===== config.mk =====
export PLATFORM = asap7
export DESIGN_NAME = load_store_ctrl
export DESIGN_NICKNAME = d
export VERILOG_FILES = /design/src/rtl/load_store_ctrl_pkg.sv /design/src/rtl/load_store_ctrl_lane_extract.sv /design/src/rtl/load_store_ctrl.sv
export SDC_FILE = /design/constraint.sdc
export NUM_CORES = 1
export LEC_CHECK = 0
export BUFFER_PORTS_ARGS = -buffer_cell BUFx2_ASAP7_75t_R
export CAP_MARGIN = 20
export CORE_AREA = 1.2 1.2 15.2 15.4
export CORNER = BC
export CTS_CLUSTER_SIZE = 14
export DETAILED_ROUTE_END_ITERATION = 8
export DIE_AREA = 0 0 16.4 16.6
export PLACE_DENSITY = 0.85
export REMOVE_ABC_BUFFERS = 1
export SETUP_SLACK_MARGIN = 50.0
export SLEW_MARGIN = 20
export SYNTH_ARGS = -nofsm -noshare
export SYNTH_HDL_FRONTEND = slang
export SYNTH_HIERARCHICAL = 1
export SYNTH_MINIMUM_KEEP_SIZE = 0
export SYNTH_SLANG_ARGS = --single-unit

===== constraint.sdc =====
# times in ps, capacitances in fF
create_clock -name clk -period 428 [get_ports clk]
set_input_delay 64.2 -clock clk [delete_from_list [all_inputs] [get_ports clk]]
set_output_delay 64.2 -clock clk [all_outputs]
set_load 1 [all_outputs]

===== src/rtl/load_store_ctrl_pkg.sv =====
// Shared encodings for the load/store controller: operation codes, FSM
// states, byte-enable patterns and the alignment rule.
package load_store_ctrl_pkg;

  // Load operation encodings; any other value is a full-word load.
  localparam logic [2:0] LOADOP_LB  = 3'b001;
  localparam logic [2:0] LOADOP_LBU = 3'b010;
  localparam logic [2:0] LOADOP_LH  = 3'b011;
  localparam logic [2:0] LOADOP_LHU = 3'b100;

  // Store operation encodings; any other value is a full-word store.
  localparam logic [1:0] STOREOP_SB = 2'b01;
  localparam logic [1:0] STOREOP_SH = 2'b10;

  // Byte-enable patterns.
  localparam logic [3:0] BE_NONE    = 4'b0000;
  localparam logic [3:0] BE_ALL     = 4'b1111;
  localparam logic [3:0] BE_BYTE0   = 4'b0001;
  localparam logic [3:0] BE_HALF_LO = 4'b0011;
  localparam logic [3:0] BE_HALF_HI = 4'b1100;

  typedef enum logic [1:0] {
    IDLE   = 2'd0,
    ACCESS = 2'd1,
    DONE   = 2'd2
  } state_e;

  // Halfword accesses need an even address, word accesses a word-aligned
  // one; byte accesses are always aligned.
  function automatic logic is_misaligned(input logic       is_load,
                                         input logic [2:0] lop,
                                         input logic [1:0] sop,
                                         input logic [1:0] byte_off);
    logic mis;
    if (is_load) begin
      if (lop == LOADOP_LB || lop == LOADOP_LBU)      mis = 1'b0;
      else if (lop == LOADOP_LH || lop == LOADOP_LHU) mis = byte_off[0];
      else                                            mis = (byte_off != 2'b00);
    end else begin
      if (sop == STOREOP_SB)      mis = 1'b0;
      else if (sop == STOREOP_SH) mis = byte_off[0];
      else                        mis = (byte_off != 2'b00);
    end
    return mis;
  endfunction

endpackage


===== src/rtl/load_store_ctrl_lane_extract.sv =====
// Selects the addressed byte/halfword lane from a raw read word and
// sign- or zero-extends it according to the load operation.
module load_lane_extract
  import load_store_ctrl_pkg::*;
(
  input  logic [31:0] raw_word,
  input  logic [1:0]  byte_off,
  input  logic [2:0]  loadop,
  output logic [31:0] data
);

  logic [7:0]  lane_b;
  logic [15:0] lane_h;

  // Lane select followed by extension; full-word loads pass through.
  always_comb begin
    // NOTE: every signal gets a default first so no path leaves it unassigned, which would infer a latch.
    lane_b = raw_word[7:0];
    lane_h = byte_off[1] ? raw_word[31:16] : raw_word[15:0];
    data   = raw_word;
    case (byte_off)
      2'd1:    lane_b = raw_word[15:8];
      2'd2:    lane_b = raw_word[23:16];
      2'd3:    lane_b = raw_word[31:24];
      default: lane_b = raw_word[7:0];
    endcase
    case (loadop)
      LOADOP_LB:  data = {{24{lane_b[7]}}, lane_b};
      LOADOP_LBU: data = {24'h000000, lane_b};
      LOADOP_LH:  data = {{16{lane_h[15]}}, lane_h};
      LOADOP_LHU: data = {16'h0000, lane_h};
      default:    data = raw_word;
    endcase
  end

endmodule


===== src/rtl/load_store_ctrl.sv =====
// Memory-stage load/store controller: accepts one pipeline request, checks
// alignment, drives a held memory request with lane-replicated store data,
// aligns load data and reports completion with address or timeout faults.
module load_store_ctrl
  import load_store_ctrl_pkg::*;
#(
  parameter int TIMEOUT_CYCLES = 255
) (
  input  logic        clk,
  input  logic        rst,
  input  logic        req_valid,
  input  logic        req_load,
  input  logic [2:0]  loadop,
  input  logic [1:0]  storeop,
  input  logic [31:0] req_addr,
  input  logic [31:0] req_wdata,
  output logic        mem_req,
  output logic        mem_we,
  output logic [3:0]  mem_be,
  output logic [31:0] mem_addr,
  output logic [31:0] mem_wdata,
  input  logic        mem_ready,
  input  logic [31:0] mem_rdata,
  output logic        stall,
  output logic        done,
  output logic [31:0] rdata,
  output logic        addr_err,
  output logic        bus_err
);

  localparam int CNT_W = (TIMEOUT_CYCLES > 1) ? $clog2(TIMEOUT_CYCLES) : 1;
  localparam logic [CNT_W-1:0] CNT_LAST = CNT_W'(TIMEOUT_CYCLES - 1);

  state_e             state_q, state_d;
  logic [CNT_W-1:0]   wait_cnt_q, wait_cnt_d;
  logic               is_load_q, is_load_d;
  logic [2:0]         loadop_q, loadop_d;
  logic [1:0]         byte_off_q, byte_off_d;
  logic               mem_req_q, mem_req_d;
  logic               mem_we_q, mem_we_d;
  logic [3:0]         mem_be_q, mem_be_d;
  logic [31:0]        mem_addr_q, mem_addr_d;
  logic [31:0]        mem_wdata_q, mem_wdata_d;
  logic               done_q, done_d;
  logic [31:0]        rdata_q, rdata_d;
  logic               addr_err_q, addr_err_d;
  logic               bus_err_q, bus_err_d;
  logic [31:0]        ext_data;

  load_lane_extract u_lane_extract (
    .raw_word (mem_rdata),
    .byte_off (byte_off_q),
    .loadop   (loadop_q),
    .data     (ext_data)
  );

  // Next-state and registered-output logic for the IDLE/ACCESS/DONE FSM.
  always_comb begin
    state_d     = state_q;
    wait_cnt_d  = wait_cnt_q;
    is_load_d   = is_load_q;
    loadop_d    = loadop_q;
    byte_off_d  = byte_off_q;
    mem_req_d   = mem_req_q;
    mem_we_d    = mem_we_q;
    mem_be_d    = mem_be_q;
    mem_addr_d  = mem_addr_q;
    mem_wdata_d = mem_wdata_q;
    done_d      = 1'b0;
    rdata_d     = rdata_q;
    addr_err_d  = addr_err_q;
    bus_err_d   = bus_err_q;

    case (state_q)
      IDLE: begin
        if (req_valid) begin
          is_load_d  = req_load;
          loadop_d   = loadop;
          byte_off_d = req_addr[1:0];
          mem_addr_d = {req_addr[31:2], 2'b00};
          wait_cnt_d = '0;
          rdata_d    = 32'h0;
          addr_err_d = 1'b0;
          bus_err_d  = 1'b0;
          if (is_misaligned(req_load, loadop, storeop, req_addr[1:0])) begin
            // Faulting requests skip the memory entirely.
            state_d    = DONE;
            done_d     = 1'b1;
            addr_err_d = 1'b1;
          end else begin
            state_d   = ACCESS;
            mem_req_d = 1'b1;
            mem_we_d  = ~req_load;
            if (req_load) begin
              mem_be_d    = BE_ALL;
              mem_wdata_d = 32'h0;
            end else if (storeop == STOREOP_SB) begin
              mem_be_d    = BE_BYTE0 << req_addr[1:0];
              mem_wdata_d = {4{req_wdata[7:0]}};
            end else if (storeop == STOREOP_SH) begin
              mem_be_d    = req_addr[1] ? BE_HALF_HI : BE_HALF_LO;
              mem_wdata_d = {2{req_wdata[15:0]}};
            end else begin
              mem_be_d    = BE_ALL;
              mem_wdata_d = req_wdata;
            end
          end
        end
      end

      ACCESS: begin
        // mem_ready is checked first so it wins over a coincident timeout.
        if (mem_ready) begin
          state_d   = DONE;
          done_d    = 1'b1;
          mem_req_d = 1'b0;
          mem_we_d  = 1'b0;
          mem_be_d  = BE_NONE;
          if (is_load_q) rdata_d = ext_data;
        end else if (wait_cnt_q == CNT_LAST) begin
          state_d   = DONE;
          done_d    = 1'b1;
          bus_err_d = 1'b1;
          mem_req_d = 1'b0;
          mem_we_d  = 1'b0;
          mem_be_d  = BE_NONE;
        end else begin
          wait_cnt_d = wait_cnt_q + CNT_W'(1);
        end
      end

      DONE: begin
        // Any req_valid seen here is left for the following IDLE cycle.
        state_d = IDLE;
      end

      default: state_d = IDLE;
    endcase
  end

  // State and output registers with synchronous reset.
  always_ff @(posedge clk) begin
    // NOTE: sequential state uses non-blocking assignments so every flop samples pre-edge values.
    if (rst) begin
      state_q     <= IDLE;
      wait_cnt_q  <= '0;
      is_load_q   <= 1'b0;
      loadop_q    <= 3'b000;
      byte_off_q  <= 2'b00;
      mem_req_q   <= 1'b0;
      mem_we_q    <= 1'b0;
      mem_be_q    <= BE_NONE;
      mem_addr_q  <= 32'h0;
      mem_wdata_q <= 32'h0;
      done_q      <= 1'b0;
      rdata_q     <= 32'h0;
      addr_err_q  <= 1'b0;
      bus_err_q   <= 1'b0;
    end else begin
      state_q     <= state_d;
      wait_cnt_q  <= wait_cnt_d;
      is_load_q   <= is_load_d;
      loadop_q    <= loadop_d;
      byte_off_q  <= byte_off_d;
      mem_req_q   <= mem_req_d;
      mem_we_q    <= mem_we_d;
      mem_be_q    <= mem_be_d;
      mem_addr_q  <= mem_addr_d;
      mem_wdata_q <= mem_wdata_d;
      done_q      <= done_d;
      rdata_q     <= rdata_d;
      addr_err_q  <= addr_err_d;
      bus_err_q   <= bus_err_d;
    end
  end

  // Stall must react to req_valid in the same cycle, so it is decoded from state.
  always_comb begin
    stall = (state_q == ACCESS) || ((state_q == IDLE) && req_valid);
  end

  assign mem_req   = mem_req_q;
  assign mem_we    = mem_we_q;
  assign mem_be    = mem_be_q;
  assign mem_addr  = mem_addr_q;
  assign mem_wdata = mem_wdata_q;
  assign done      = done_q;
  assign rdata     = rdata_q;
  assign addr_err  = addr_err_q;
  assign bus_err   = bus_err_q;

endmodule


Word-level counts from Yosys, hierarchy flattened --
Index checks and enable logic that the tools add are counted.
Storage, ports and cells: register bits after elaboration 119, bits of input ports 106, output and inout bits 106, word-level logic and storage cells 107
Cells by class: add/subtract/negate cells 1, eq/ne operators 23, shifts and indexed selects 1, mux-type cells 52, bitwise gates (word level) 2, reductions and logical operators 14
Operators with widths (count):
- $mux 32 | 6
- $pmux 32 s4 | 1
- $pmux 32 s2 | 1
- $mux 4 | 8
- $mux 8 | 3
- $pmux 8 s3 | 1
- $mux 1 | 20
- $mux 16 | 1
- $pmux 8 s2 | 1
- $reduce_and 4->1 | 4
- $ne 2x2->1 const B | 7
- $eq 3x2->1 const B | 4
- $add 8x1->8 const B | 1
- $eq 8x8->1 const B | 1
- $mux 2 | 4
- $pmux 1 s2 | 4
- $pmux 4 s2 | 1
- $eq 2x1->1 const B | 3
- $eq 2x2->1 const B | 3
- $eq 3x1->1 const B | 2
- $eq 3x3->1 const B | 2
- $pmux 2 s2 | 1
- $reduce_and 2->1 | 2
- $reduce_bool 2->1 | 2
- other kinds (7) | 10

Logic depth before layout (Yosys ltp) --
Gate-level depths: netlist of run 1.
depth in word-level cells 10, gate-level depth with buffers 8

By module --
The synthesis of run 1 kept the hierarchy.
By module, submodules not included:
- load_store_ctrl | times used 1, cells an instance 690, area each 83.587 um^2, seq. area each 34.700 um^2
- load_lane_extract | times used 1, cells an instance 104, area each 12.276 um^2, seq. area each 0.000 um^2

Least setup slack after synthesis of run 1 --
Ideal clock, no wire load.
path type in2reg, start in req_addr[0], end reg addr_err_q, in the netlist addr_err, data arrival time 208.3 ps, required time 417.9 ps, slack 209.7 ps, stages on the path 7, buffers on the path 2, cells stage by stage BUFx6f -> AND3x1 -> OR3x2 -> AND2x4 -> OR3x2 -> BUFx6f -> OA211x2
On the way: longest elaborated chain between the ends 7
RTL lines:
- start, declared | line load_store_ctrl.sv:15 | input logic [31:0] req_addr,
- $reduce_bool 2->1 | line load_store_ctrl_pkg.sv:38, load_store_ctrl_pkg.sv:42
- $mux 1 (on tied branches) | line load_store_ctrl_pkg.sv:41, load_store_ctrl_pkg.sv:37
- $mux 1 (on tied branches) | line load_store_ctrl_pkg.sv:40, load_store_ctrl_pkg.sv:36
- $mux 1 * | line load_store_ctrl_pkg.sv:35 | if (is_load) begin
- $mux 1 * | line load_store_ctrl.sv:76 | if (req_valid) begin
- $mux 1 * | line load_store_ctrl.sv:74 | case (state_q)
- $mux 1 * | line load_store_ctrl.sv:85 | if (is_misaligned(req_load, loadop, storeop, req_addr[1:0])) begin
- end signal, assigned | line load_store_ctrl.sv:172 | addr_err_q <= addr_err_d;
- end, declared | line load_store_ctrl.sv:46 | logic addr_err_q, addr_err_d;
Mark *: on every way between the ends. The rest lies on a longest branch, timed or not. The select of a mux whose other input is x is not followed. A chain may end at the register's enable or synchronous reset.

Worst setup path after layout of run 1 --
start reg state_q[0], end reg rdata_q[16], in the netlist rdata[16]
On the way: longest elaborated chain between the ends 3
RTL lines:
- start, declared | line load_store_ctrl.sv:34 | state_e state_q, state_d;
- start signal, assigned | line load_store_ctrl.sv:160 | state_q <= state_d;
- $eq 2x1->1 / $logic_not 2->1 (equally long branches) | line load_store_ctrl.sv:74
- $ne 2x2->1 (no source line) / $reduce_bool 2->1 (equally long branches)
- $reduce_and 4->1 (no source line)
- end signal, assigned | line load_store_ctrl.sv:171 | rdata_q <= rdata_d;
- end, declared | line load_store_ctrl.sv:45 | logic [31:0] rdata_q, rdata_d;
Parallel ways exist; a longest one is shown, timed or not.

==> metrics.csv, run 1 <==
stage,metric,value,unit
logic_synthesis,syn_area_per_cell,0.1207,sq um
grt,grt_pass1_vias,7258,
drt,drt_first_iter_violations,156,
placed_design,port_buffers,209,
drt,wl,2226,um
floorplanning,start_util,49.01,%
setup_path,rr_worst_depth,6,
worst_hold_path,min_from,req_wdata[5],
clock_tree,cts_setup_buffers,0,
sta,worst_slew_pin_slew,194.5,ps
logic_synthesis,syn-cell-area,95.86,sq um
setup_path,path_max_fanout,38,
sta,period_minus_slack,289.1,ps
setup_path,setup.worst_path.end_class,flop,
sta,fmaxAchievable,3459,MHz
placed_design,place.gp.congestion,0.5464,
setup_path,cp.arrival,340,ps
job,maxCapViolations,0,
grt,grt_start_max_net_pins,107,
placed_design,hpwl,1610,um
setup_path,critPathBufInv,2,
setup_path,cp_cell_sequence,INVx1 > AND2x2 > AO32x2 > BUFx6f > AND3x1 > OA21x2,
clock_tree,clkLatencyLatePin,60,ps
floorplanning,core,195.6,sq um
floorplanning,num_rows,52,
drt,avgViaCountPerCell,7.166,
logic_synthesis,async_reset_ff_share,0,%
logic_synthesis,synth_ff_type,DFFHQNx1,
sta,setup_ws,138.9,ps
clock_tree,numCtsBuffers,17,
clock_tree,cts.repair.resized,0,
worst_hold_path,holdPathStages,2,
outcome,status,"finished, final reports clean",
sta,fin_skew,3.273,ps
layout,syn_to_final_growth,20.82,%
drt,drcViolationCount,0,
placed_design,dp_slack,113.8,ps
sta,finalSetupViolCount,0,
logic_synthesis,yosysWarnings,33,
drt,ant_nets,0,
drt,vias,7732,
power_and_ir_drop,leakagePower,74.53,nW
clock_tree,clockRootBuffer,BUFx4,
setup_path,path_delay_family,compound AO/OA/AOI/OAI gates,
clock_tree,cts.clk_slew.worst_paths,12,ps
sta,final-max-slew-violation-count,0,
logic_synthesis,syn_inst,794,
grt,grt_first_pass_wirelength,3510,um
placed_design,dp.cells,1049,
grt,grt_use_total,9.801,%
sta,fin_setup_tns,0,ps
clock_tree,cts_sinks,119,
layout,nets,1070,
clock_tree,cts_tree,built,
setup_path,r2r-end,rdata[16],
sta,hold_viol_final,0,
logic_synthesis,synth-seq-area-share,36.20,%
setup_path,critPathSlowestCell,AO32x2,
power_and_ir_drop,peakVddDrop,0.004543,V
layout,layout.cells.non_filler,1079,
setup_path,worstSetupStartpoint,state_q[0],
floorplanning,die_x,16.40,um
setup_path,startpoint_type,flop,
drt,wire_per_inst,2.063,um
setup_path,path_depth,6,
worst_hold_path,min_to,mem_wdata[5],
setup_path,r2r_setup_slack,139,ps
setup_path,critPathMaxStageDelay,63,ps
setup_path,reg2reg_from,state_q[0],
sta,rsz0062_at_grt,false,
sta,slew_headroom,39.22,%
worst_hold_path,hold_class,primary input to flop,
clock_tree,h-tree-depth,4,
setup_path,criticalPathCategory,flop to flop,
power_and_ir_drop,power,1.376,mW
floorplanning,dieHeight,16.60,um
layout,final_layout_size_suffix_gt1_share,47.59,%
power_and_ir_drop,powerDensity,11880,nW/um^2
clock_tree,hold_buffers,0,
setup_path,worstPathRequired,478,ps
grt,gr-total-overflow,0,
sta,fin_crit_sh,67.55,%
clock_tree,clk_path_buf_depth,2,
logic_synthesis,ys_types,39,
layout,antennaDiodeCount,0,
logic_synthesis,ys_ff_latch,119,
floorplanning,dieArea,272.2,sq um
drt,drtPass1Iterations,4,
floorplanning,ioPinCount,212,
[metal layers]
layer | up-vias | wire length, um | GRT usage (%) | share of wire, %
M1 | 3076 | - | - | -
M2 | 4003 | 766 | 21.27 | 34
M3 | 541 | 1006 | 18.09 | 45
M4 | 112 | 359 | 5.776 | 16
M5 | 0 | 93 | 3.108 | 4.2
M6 | 0 | 0 | 0 | 0
M7 | - | 0 | 0 | 0
[sequential cells by signal (all words and copies together), names as in the netlist, 2 cells and up]
signal	count
mem_wdata	32
mem_be	4
rdata	32
loadop_q	3
mem_addr	30
byte_off_q	2
wait_cnt_q	8
state_q	2
[where the power goes]
part / internal (mW) / switching, mW / leakage, nW
Sequential: 0.461 / 0.0115 / 19.4
Combinational: 0.159 / 0.151 / 49.0
Clock: 0.415 / 0.178 / 6.12
[worst reg2reg max path, stage by stage (launching register included)]
cell      delay, ps
DFFHQNx1         51
INVx1            23
AND2x2           51
AO32x2           67
BUFx6f           41
AND3x1           32
OA21x2           16
[Yosys cell counts (2+ instances only)]
cell type | number | share of area, %
AO21x1 | 66 | 6.0
DFFHQNx1 | 119 | 36
AND3x1 | 57 | 5.2
OR4x1 | 3 | 0.32
OR5x1 | 3 | 0.37
INVx1 | 123 | 5.6
OA31x2 | 5 | 1.1
BUFx3 | 3 | 0.27
AND2x2 | 57 | 5.2
AO221x1 | 13 | 2.0
NAND2x1 | 21 | 1.9
AND4x1 | 8 | 0.85
OAI21x1 | 5 | 0.61
AO32x1 | 32 | 3.9
AND5x1 | 4 | 0.49
BUFx2 | 53 | 4.0
BUFx6f | 8 | 1.2
OR3x2 | 2 | 0.21
OR2x2 | 40 | 3.7
NOR2x1 | 41 | 3.7
AND2x4 | 2 | 0.30
OR3x1 | 9 | 0.82
AO222x2 | 14 | 2.6
OA21x2 | 38 | 4.0
AO221x2 | 5 | 0.84
AO211x2 | 3 | 0.73
OA211x2 | 42 | 5.1
AOI211x1 | 5 | 0.91
INVx2 | 2 | 0.12
XOR2x2 | 2 | 0.33
[cell type report]
type / instances / area, sq um
flip-flops and latches: 119 / 34.70
clock buffers: 29 / 6.313
inverters: 126 / 5.584
tie cells: 2 / 0.08748
fillers: 1023 / 79.78
well taps: 104 / 3.033
repair buffers: 215 / 15.88
clock inverters: 1 / 0.07290
multi-input cells: 483 / 50.16
[cells in the final DEF (no fill, tap or decap), types with 2 or more instances in the layout]
cell      netlist  layout
OR3x2           2       2
AND2x2         57      57
AND3x1         57      57
XOR2x2          2       2
INVx1         123     122
OR4x1           3       3
BUFx3           3       4
OA31x2          5       5
OR2x2          40      40
OAI21x1         5       5
AO21x1         66      66
TIELOx1         1       2
AO211x2         3       3
AO32x1         32      31
AO221x1        13      13
AOI211x1        5       5
OR5x1           3       3
AND5x1          4       4
BUFx6f          8       2
BUFx10          0      16
AO222x2        14      14
INVx2           2       3
AND4x1          8       8
BUFx24          0       4
INVx3           1       2
AND2x4          2       2
AO221x2         5       5
DFFHQNx1      119     119
BUFx2          53     211
NAND2x1        21      21
OR3x1           9       9
OA21x2         38      38
OA211x2        42      42
BUFx4f          1       3
NOR2x1         41      41
BUFx12          0       3
[logic make-up (layout without fill, tap and decap cells)]
family / after synthesis / count (layout) / share of synthesized area (%)
and+or+nand+nor: 249 / 249 / 23.44
AOI/OAI and AO/OA: 229 / 229 / 28.05
buffers and inverters: 191 / 371 / 11.45
DFF: 119 / 119 / 36.20
xor gates and xnor gates: 4 / 4 / 0.6844
adders and majority gates: 1 / 1 / 0.1369
other: 1 / 2 / 0.04563
[through the flow]
stage,instance area [sq um],hold slack (ps),utilization (%)
after floorplan,90.50,38.79,-
after global placement,109.4,40.49,55.95
after detailed placement,109.4,41.00,55.95
after CTS,115.8,17.63,59.21
after global routing,115.8,16.25,59.21
final,115.8,19.41,59.21
[worst max path at each step]
stage,end
after floorplan,rdata[0]
after global placement,mem_wdata[14]
after detailed placement,mem_wdata[4]
after CTS,rdata[16]
after global routing,rdata[11]
final,rdata[16]
(Power assumes the default switching activity.)
==> run 2, diff against run 1 <==
--- a/config.mk
+++ b/config.mk
@@ -7,12 +7,12 @@
 export LEC_CHECK = 0
 export BUFFER_PORTS_ARGS = -buffer_cell BUFx2_ASAP7_75t_R
 export CAP_MARGIN = 20
-export CORE_AREA = 1.2 1.2 15.2 15.4
+export CORE_AREA = 1.2 1.2 15.3 15.5
 export CORNER = BC
 export CTS_CLUSTER_SIZE = 14
 export DETAILED_ROUTE_END_ITERATION = 8
-export DIE_AREA = 0 0 16.4 16.6
-export PLACE_DENSITY = 0.85
+export DIE_AREA = 0 0 16.5 16.7
+export PLACE_DENSITY = 0.87
 export REMOVE_ABC_BUFFERS = 1
 export SETUP_SLACK_MARGIN = 50.0
 export SLEW_MARGIN = 20
==> constraint.sdc (replaced) <==
# times in ps, capacitances in fF
create_clock -name clk -period 250 [get_ports clk]
set_input_delay 37.5 -clock clk [delete_from_list [all_inputs] [get_ports clk]]
set_output_delay 37.5 -clock clk [all_outputs]
set_load 1 [all_outputs]
==> run 2 against run 1 <==
Net effect: critical path type unchanged; final cell count up 6.8%; utilization rose by 2.5 points; sequential cell count unchanged; die area up 1.2%; power grew 65%.
==> metrics.csv, run 2 (synthesis results as in run 1) <==
stage,metric,value,unit,change
layout,syn_to_final_growth,26.84,%,was 20.82%
setup_path,startpoint_type,flop,,unchanged
setup_path,path_max_fanout,7,,was 38
drt,wire_per_inst,2.128,um,was 2.063 um
sta,hold_viol_final,0,,unchanged
setup_path,critPathMaxStageDelay,43,ps,was 63 ps
placed_design,dp_slack,18.58,ps,was 113.8 ps
power_and_ir_drop,powerDensity,18620,nW/um^2,was 11880 nW/um^2
grt,grt_start_max_net_pins,55,,was 107
placed_design,port_buffers,209,,unchanged
layout,final_core_util,61.69,%,was 59.21%
drt,drcViolationCount,0,,unchanged
clock_tree,cts_tree,built,,unchanged
floorplanning,core,197.1,sq um,was 195.6 sq um
grt,grt_pass1_vias,7702,,was 7258
setup_path,critPathBufInv,4,,was 2
placed_design,place_area,110.6,sq um,was 109.4 sq um
layout,layout.cells.non_filler,1152,,was 1079
power_and_ir_drop,p_sw_share,26.93,%,was 24.79%
sta,finalSetupViolCount,0,,unchanged
clock_tree,clk_path_buf_depth,2,,unchanged
floorplanning,dieHeight,16.70,um,was 16.60 um
grt,grt_use_total,10.41,%,was 9.801%
layout,final_layout_size_suffix_gt1_share,52.00,%,was 47.59%
power_and_ir_drop,clkPwrFrac,38.1,%,was 43.1%
setup_path,setup.worst_path.end_class,flop,,unchanged
layout,design_area,121.6,sq um,was 115.8 sq um
setup_path,critPathSlowestCell,DFFHQNx2,,was AO32x2
floorplanning,die_x,16.50,um,was 16.40 um
drt,drt_first_iter_violations,243,,was 156
drt,ant_nets,0,,unchanged
setup_path,path_delay_family,buffers and inverters,,was compound AO/OA/AOI/OAI gates
sta,period_minus_slack,206.6,ps,was 289.1 ps
grt,grt_first_pass_wirelength,3745,um,was 3510 um
clock_tree,numCtsBuffers,17,,unchanged
grt,gr-total-overflow,0,,unchanged
placed_design,place.gp.congestion,0.5533,,was 0.5464
layout,nets,1142,,was 1070
floorplanning,ioPinCount,212,,unchanged
drt,drtPass1Iterations,4,,unchanged
setup_path,worstPathRequired,301,ps,was 478 ps
sta,slew_headroom,69.45,%,was 39.22%
sta,worst_slew_pin_slew,97.77,ps,was 194.5 ps
sta,fin_crit_sh,82.64,%,was 67.55%
clock_tree,clkLatencyLatePin,60,ps,about the same
floorplanning,dieArea,275.6,sq um,was 272.2 sq um
sta,fmaxAchievable,4841,MHz,was 3459 MHz
worst_hold_path,hold_class,primary input to flop,,unchanged
drt,vias,8352,,was 7732
sta,fin_setup_tns,0,ps,unchanged
clock_tree,cts.clk_slew.worst_paths,11,ps,was 12 ps
power_and_ir_drop,seqPwrFrac,35.7,%,was 34.4%
drt,avgViaCountPerCell,7.250,,was 7.166
floorplanning,start_util,48.63,%,was 49.01%
clock_tree,h-tree-depth,4,,unchanged
clock_tree,cts_sinks,119,,unchanged
sta,rsz0062_at_grt,true,,was false
layout,fillers,982,,was 1023
placed_design,hpwl,1664,um,was 1610 um
drt,wl,2452,um,was 2226 um
power_and_ir_drop,leakagePower,78.79,nW,was 74.53 nW
outcome,status,"finished, final reports clean",,unchanged
sta,setup_ws,43.41,ps,was 138.9 ps
power_and_ir_drop,p_comb_share,26.2,%,was 22.6%
layout,antennaDiodeCount,0,,unchanged
setup_path,cp.arrival,258,ps,was 340 ps
layout,final_cell_mix,"251 x BUFx2, 117 x INVx1, 117 x DFFHQNx1, 66 x AO21x1",,"was 211 x BUFx2, 122 x INVx1, 119 x DFFHQNx1, 66 x AO21x1"
job,maxCapViolations,0,,unchanged
power_and_ir_drop,p_int,1.654,mW,was 1.034 mW
sta,final-max-slew-violation-count,0,,unchanged
clock_tree,clockRootBuffer,BUFx4,,unchanged
layout,final_common_cell,BUFx2,,unchanged
power_and_ir_drop,net-switching-power,0.6097,mW,was 0.3410 mW
sta,fin_skew,3.483,ps,was 3.273 ps
placed_design,dp.cells,1062,,was 1049
floorplanning,num_rows,52,,unchanged
setup_path,criticalPathCategory,flop to flop,,unchanged
power_and_ir_drop,peakVddDrop,0.006784,V,was 0.004543 V
setup_path,cp_cell_sequence,BUFx3 > INVx2 > AND2x2 > AO32x2 > BUFx6f > BUFx2 > AND3x1 > OA21x2,,was INVx1 > AND2x2 > AO32x2 > BUFx6f > AND3x1 > OA21x2
[run 2: cell type report]
class,instances,area (sq um),share of cell area (%)
clock buffer,26,4.957,4.077
clock inverter,5,0.3645,0.2998
inverter,126,5.657,4.652
multi-input combinational,485,50.67,41.67
sequential,119,34.73,28.56
tap,104,3.033,2.494
tie,2,0.08748,0.07194
timing repair buffer,285,22.10,18.18
[run 2: per-layer routing]
metal | vias to the layer above | routed length (um) | GRT usage, %
M7 | - | 0 | 0
M1 | 3227 | - | -
M6 | 0 | 0 | 0
M2 | 4255 | 829 | 22.67
M5 | 4 | 111 | 3.491
M3 | 743 | 1088 | 19.11
M4 | 123 | 421 | 6.078
[run 2: what timing repair did]
action                                  CTS  global route
pin swaps                                 5             2
endpoints found under the setup margin   38            33
endpoints found under the hold margin    39             0
setup buffers                             7             6
gates cloned                              2             5
gates resized for setup                  23            10
hold buffers                             39             0
[run 2: stage by stage]
step	power (mW)	hold slack (ps)
6_report	2.264	2.650
5_1_grt	2.316	0.2886
4_1_cts	2.245	0.8897
3_5_place_dp	1.367	40.36
3_3_place_gp	1.362	40.41
2_1_floorplan	1.216	32.76
[run 2: worst register-to-register path, stage by stage, from the launching register on]
cell      delay (ps)
DFFHQNx2          43
BUFx3             21
INVx2             11
AND2x2            21
AO32x2            31
BUFx6f            18
BUFx2             18
AND3x1            19
OA21x2            15
[run 2: path summary, 6_finish.rpt]
path	startpoint	end	slack (ps)	cells after the start
setup / recovery	state_q[0]	rdata[29]	43	8
hold / removal	rst	mem_wdata[22]	3	2
setup reg to reg	state_q[0]	rdata[29]	43	8
hold reg to reg	mem_wdata[22]	mem_wdata[22]	41	1
[run 2: power by group through the flow]
stage	logic (mW)	registers, mW	clock network, mW
after detailed placement	0.536	0.830	0
after global placement	0.532	0.830	0
after global routing	0.617	0.811	0.889
after CTS	0.570	0.809	0.865
final	0.593	0.809	0.862
after floorplan	0.389	0.828	0
==> run 3, diff against run 2 <==
--- a/config.mk
+++ b/config.mk
@@ -7,12 +7,12 @@
 export LEC_CHECK = 0
 export BUFFER_PORTS_ARGS = -buffer_cell BUFx2_ASAP7_75t_R
 export CAP_MARGIN = 20
-export CORE_AREA = 1.2 1.2 15.3 15.5
+export CORE_AREA = 1.2 1.2 15.2 15.4
 export CORNER = BC
 export CTS_CLUSTER_SIZE = 14
 export DETAILED_ROUTE_END_ITERATION = 8
-export DIE_AREA = 0 0 16.5 16.7
-export PLACE_DENSITY = 0.87
+export DIE_AREA = 0 0 16.4 16.6
+export PLACE_DENSITY = 0.85
 export REMOVE_ABC_BUFFERS = 1
 export SETUP_SLACK_MARGIN = 50.0
 export SLEW_MARGIN = 20
==> constraint.sdc (replaced) <==
# times in ps, capacitances in fF
create_clock -name clk -period 193 [get_ports clk]
set_input_delay 28.95 -clock clk [delete_from_list [all_inputs] [get_ports clk]]
set_output_delay 28.95 -clock clk [all_outputs]
set_load 1 [all_outputs]
==> run 3 against run 2 <==
Net effect: the flow now finishes with violations (negative setup slack); global-route usage up 1.5 points; utilization up 10 points; sequential power up 30%; maximum frequency up 6.1%; die area down 1.2%; combinational power up 63%; wire length up 15%; first-iteration DRC count up 23%; non-clock buffer count up 160; count of clock-buffer cells in the layout up 2; worst setup slack worse by 45 ps; critical path type unchanged; largest cell class unchanged.
==> metrics.csv, run 3 (synthesis results as in run 1) <==
stage,metric,value,unit,change
grt,gr-total-overflow,0,,unchanged
layout,nets,1304,,was 1142
drt,avgViaCountPerCell,7.074,,was 7.250
sta,setup_ws,-1.636,ps,was 43.41 ps
floorplanning,dieArea,272.2,sq um,was 275.6 sq um
drt,wire_per_inst,2.149,um,was 2.128 um
layout,fillers,801,,was 982
clock_tree,clockRootBuffer,BUFx4,,unchanged
grt,grt_start_max_net_pins,62,,was 55
layout,antennaDiodeCount,0,,unchanged
clock_tree,numCtsBuffers,17,,unchanged
sta,slew_headroom,61.98,%,was 69.45%
grt,grt_first_pass_wirelength,4249,um,was 3745 um
sta,rsz0062_at_grt,true,,unchanged
drt,drt-m2-wl,872,um,was 829 um
drt,dr_wl_m3,1363,um,was 1088 um
clock_tree,clk_path_buf_depth,2,,unchanged
floorplanning,start_util,49.01,%,was 48.63%
power_and_ir_drop,powerDensity,23490,nW/um^2,was 18620 nW/um^2
setup_path,critPathCapture,rdata[28],,was rdata[29]
drt,drt_first_iter_violations,299,,was 243
placed_design,hpwl,1730,um,was 1664 um
setup_path,startpoint_type,flop,,unchanged
setup_path,r2r-end,rdata[28],,was rdata[29]
layout,final_core_util,71.84,%,was 61.69%
drt,ant_nets,0,,unchanged
clock_tree,clkLatencyLatePin,61,ps,was 60 ps
power_and_ir_drop,p_int,2.449,mW,was 1.654 mW
sta,fmaxAchievable,5138,MHz,was 4841 MHz
floorplanning,dieHeight,16.60,um,was 16.70 um
power_and_ir_drop,clkPwrFrac,38.9,%,was 38.1%
drt,drtPass1Iterations,4,,unchanged
setup_path,rr_worst_depth,8,,unchanged
floorplanning,ioPinCount,212,,unchanged
layout,final_cell_mix,"208 x BUFx3, 196 x BUFx2, 118 x DFFHQNx1, 116 x INVx1, 65 x AO21x1",,"was 251 x BUFx2, 117 x INVx1, 117 x DFFHQNx1, 66 x AO21x1"
outcome,violations,negative setup slack,,
power_and_ir_drop,p_sw_share,25.79,%,was 26.93%
power_and_ir_drop,power,3.301,mW,was 2.264 mW
setup_path,worstPathRequired,246,ps,was 301 ps
setup_path,worstSetupStartpoint,byte_off_q[0],,was state_q[0]
setup_path,setup.worst_path.end_class,flop,,unchanged
drt,wl,2822,um,was 2452 um
sta,finalSetupViolCount,5,,was 0
sta,finalHoldWorstSlack,3.580,ps,was 2.650 ps
setup_path,cp.arrival,247,ps,was 258 ps
sta,fin_skew,3.274,ps,was 3.483 ps
layout,final_layout_size_suffix_gt1_share,58.73,%,was 52.00%
clock_tree,h-tree-depth,4,,unchanged
power_and_ir_drop,leakagePower,100.8,nW,was 78.79 nW
setup_path,criticalPathCategory,flop to flop,,unchanged
floorplanning,die_x,16.40,um,was 16.50 um
drt,vias,9288,,was 8352
power_and_ir_drop,net-switching-power,0.8515,mW,was 0.6097 mW
sta,final-max-slew-violation-count,0,,unchanged
setup_path,r2r_setup_slack,-2,ps,was 43 ps
setup_path,reg2reg_from,byte_off_q[0],,was state_q[0]
layout,final_common_cell,BUFx3,,was BUFx2
drt,wl_m4,461,um,was 421 um
clock_tree,cts_sinks,119,,unchanged
power_and_ir_drop,seqPwrFrac,31.7,%,was 35.7%
layout,multi_input_area,51.45,sq um,was 50.67 sq um
sta,hold_viol_final,0,,unchanged
grt,grt_use_total,11.95,%,was 10.41%
grt,grt_pass1_vias,8542,,was 7702
layout,syn_to_final_growth,46.58,%,was 26.84%
layout,ff_latch_area,34.72,sq um,was 34.73 sq um
floorplanning,num_rows,52,,unchanged
sta,period_minus_slack,194.6,ps,was 206.6 ps
placed_design,port_buffers,209,,unchanged
sta,worst_slew_pin_slew,121.7,ps,was 97.77 ps
placed_design,place.gp.congestion,0.5772,,was 0.5533
power_and_ir_drop,p_comb_share,29.3,%,was 26.2%
outcome,status,finished with violations,,"was finished, final reports clean"
placed_design,dp_slack,-4.849,ps,was 18.58 ps
clock_tree,cts.clk_slew.worst_paths,13,ps,was 11 ps
clock_tree,cts_tree,built,,unchanged
power_and_ir_drop,peakVddDrop,0.009207,V,was 0.006784 V
drt,drcViolationCount,0,,unchanged
job,maxCapViolations,0,,unchanged
setup_path,path_max_fanout,6,,was 7
sta,fin_crit_sh,100.8,%,was 82.64%
floorplanning,core,195.6,sq um,was 197.1 sq um
worst_hold_path,hold_class,primary input to flop,,unchanged
==> run 3: cell types whose count changed in the layout (fill, tap and decap cells not counted), sizes merged <==
| cell | change |
|---|---|
| XNOR2 | -1 |
| AND3 | +3 |
| INV | -3 |
| BUF | +162 |
==> run 3: worst min-delay path by stage <==
stage / start / endpoint / cells past startpoint
finish: req_wdata[21] / mem_wdata[21] / 4
global route: req_wdata[21] / mem_wdata[21] / 4
CTS: req_addr[30] / mem_addr[30] / 3
detailed placement: mem_wdata[23] / mem_wdata[23] / 1
global placement: mem_wdata[16] / mem_wdata[16] / 1
floorplan: rst / mem_wdata[16] / 1
==> run 3: power by group through the flow <==
stage,Sequential [mW],Clock (mW),Combinational (mW)
floorplan,1.07,0,0.503
global placement,1.07,0,0.731
detailed placement,1.07,0,0.737
CTS,1.05,1.28,0.889
global route,1.05,1.31,0.999
finish,1.05,1.29,0.969
==> run 3: layout make-up <==
class                           instances  share of cell area, %
Multi-Input combinational cell        487                  36.62
Timing Repair Buffer                  445                  28.03
Sequential cell                       119                  24.70
Clock buffer                           28                  4.264
Inverter                              126                  4.057
Tap cell                              104                  2.158
Clock inverter                          2                 0.1038
Tie cell                                2                0.06225
==> run 3: per-stage QoR <==
step	instance area [sq um]	setup TNS, ps	instances
floorplan	90.50	-11422	730
global placement	114.1	-13.61	1095
detailed placement	114.1	-52.08	1095
CTS	136.0	-0.6823	1280
global route	140.5	-68.79	1313
finish	140.5	-3.498	1313
==> run 3: layer usage <==
metal / vias to the layer above / track usage [%] / part of all wire (%)
M1: 3555 / - / -
M7: - / 0 / 0.035
M3: 864 / 24.03 / 48
M6: 2 / 0 / 0
M5: 2 / 3.432 / 4.4
M2: 4710 / 24.38 / 31
M4: 155 / 6.460 / 16
==> run 3: worst max-delay path: stages (launching register included) <==
cell and delay, ps:
DFFHQNx1 38, INVx2 13, AND2x2 16, AO211x2 24, BUFx3 16, AND3x4 21, AO221x1 22, AND3x1 19
OA21x2 16
==> run 3: repair_timing <==
item,CTS,global route
setup endpoints to repair,223,223
hold buffers,86,2
pin swaps,44,67
gates cloned,12,7
hold endpoints to repair,55,2
setup buffers,57,24
resized for setup,141,46
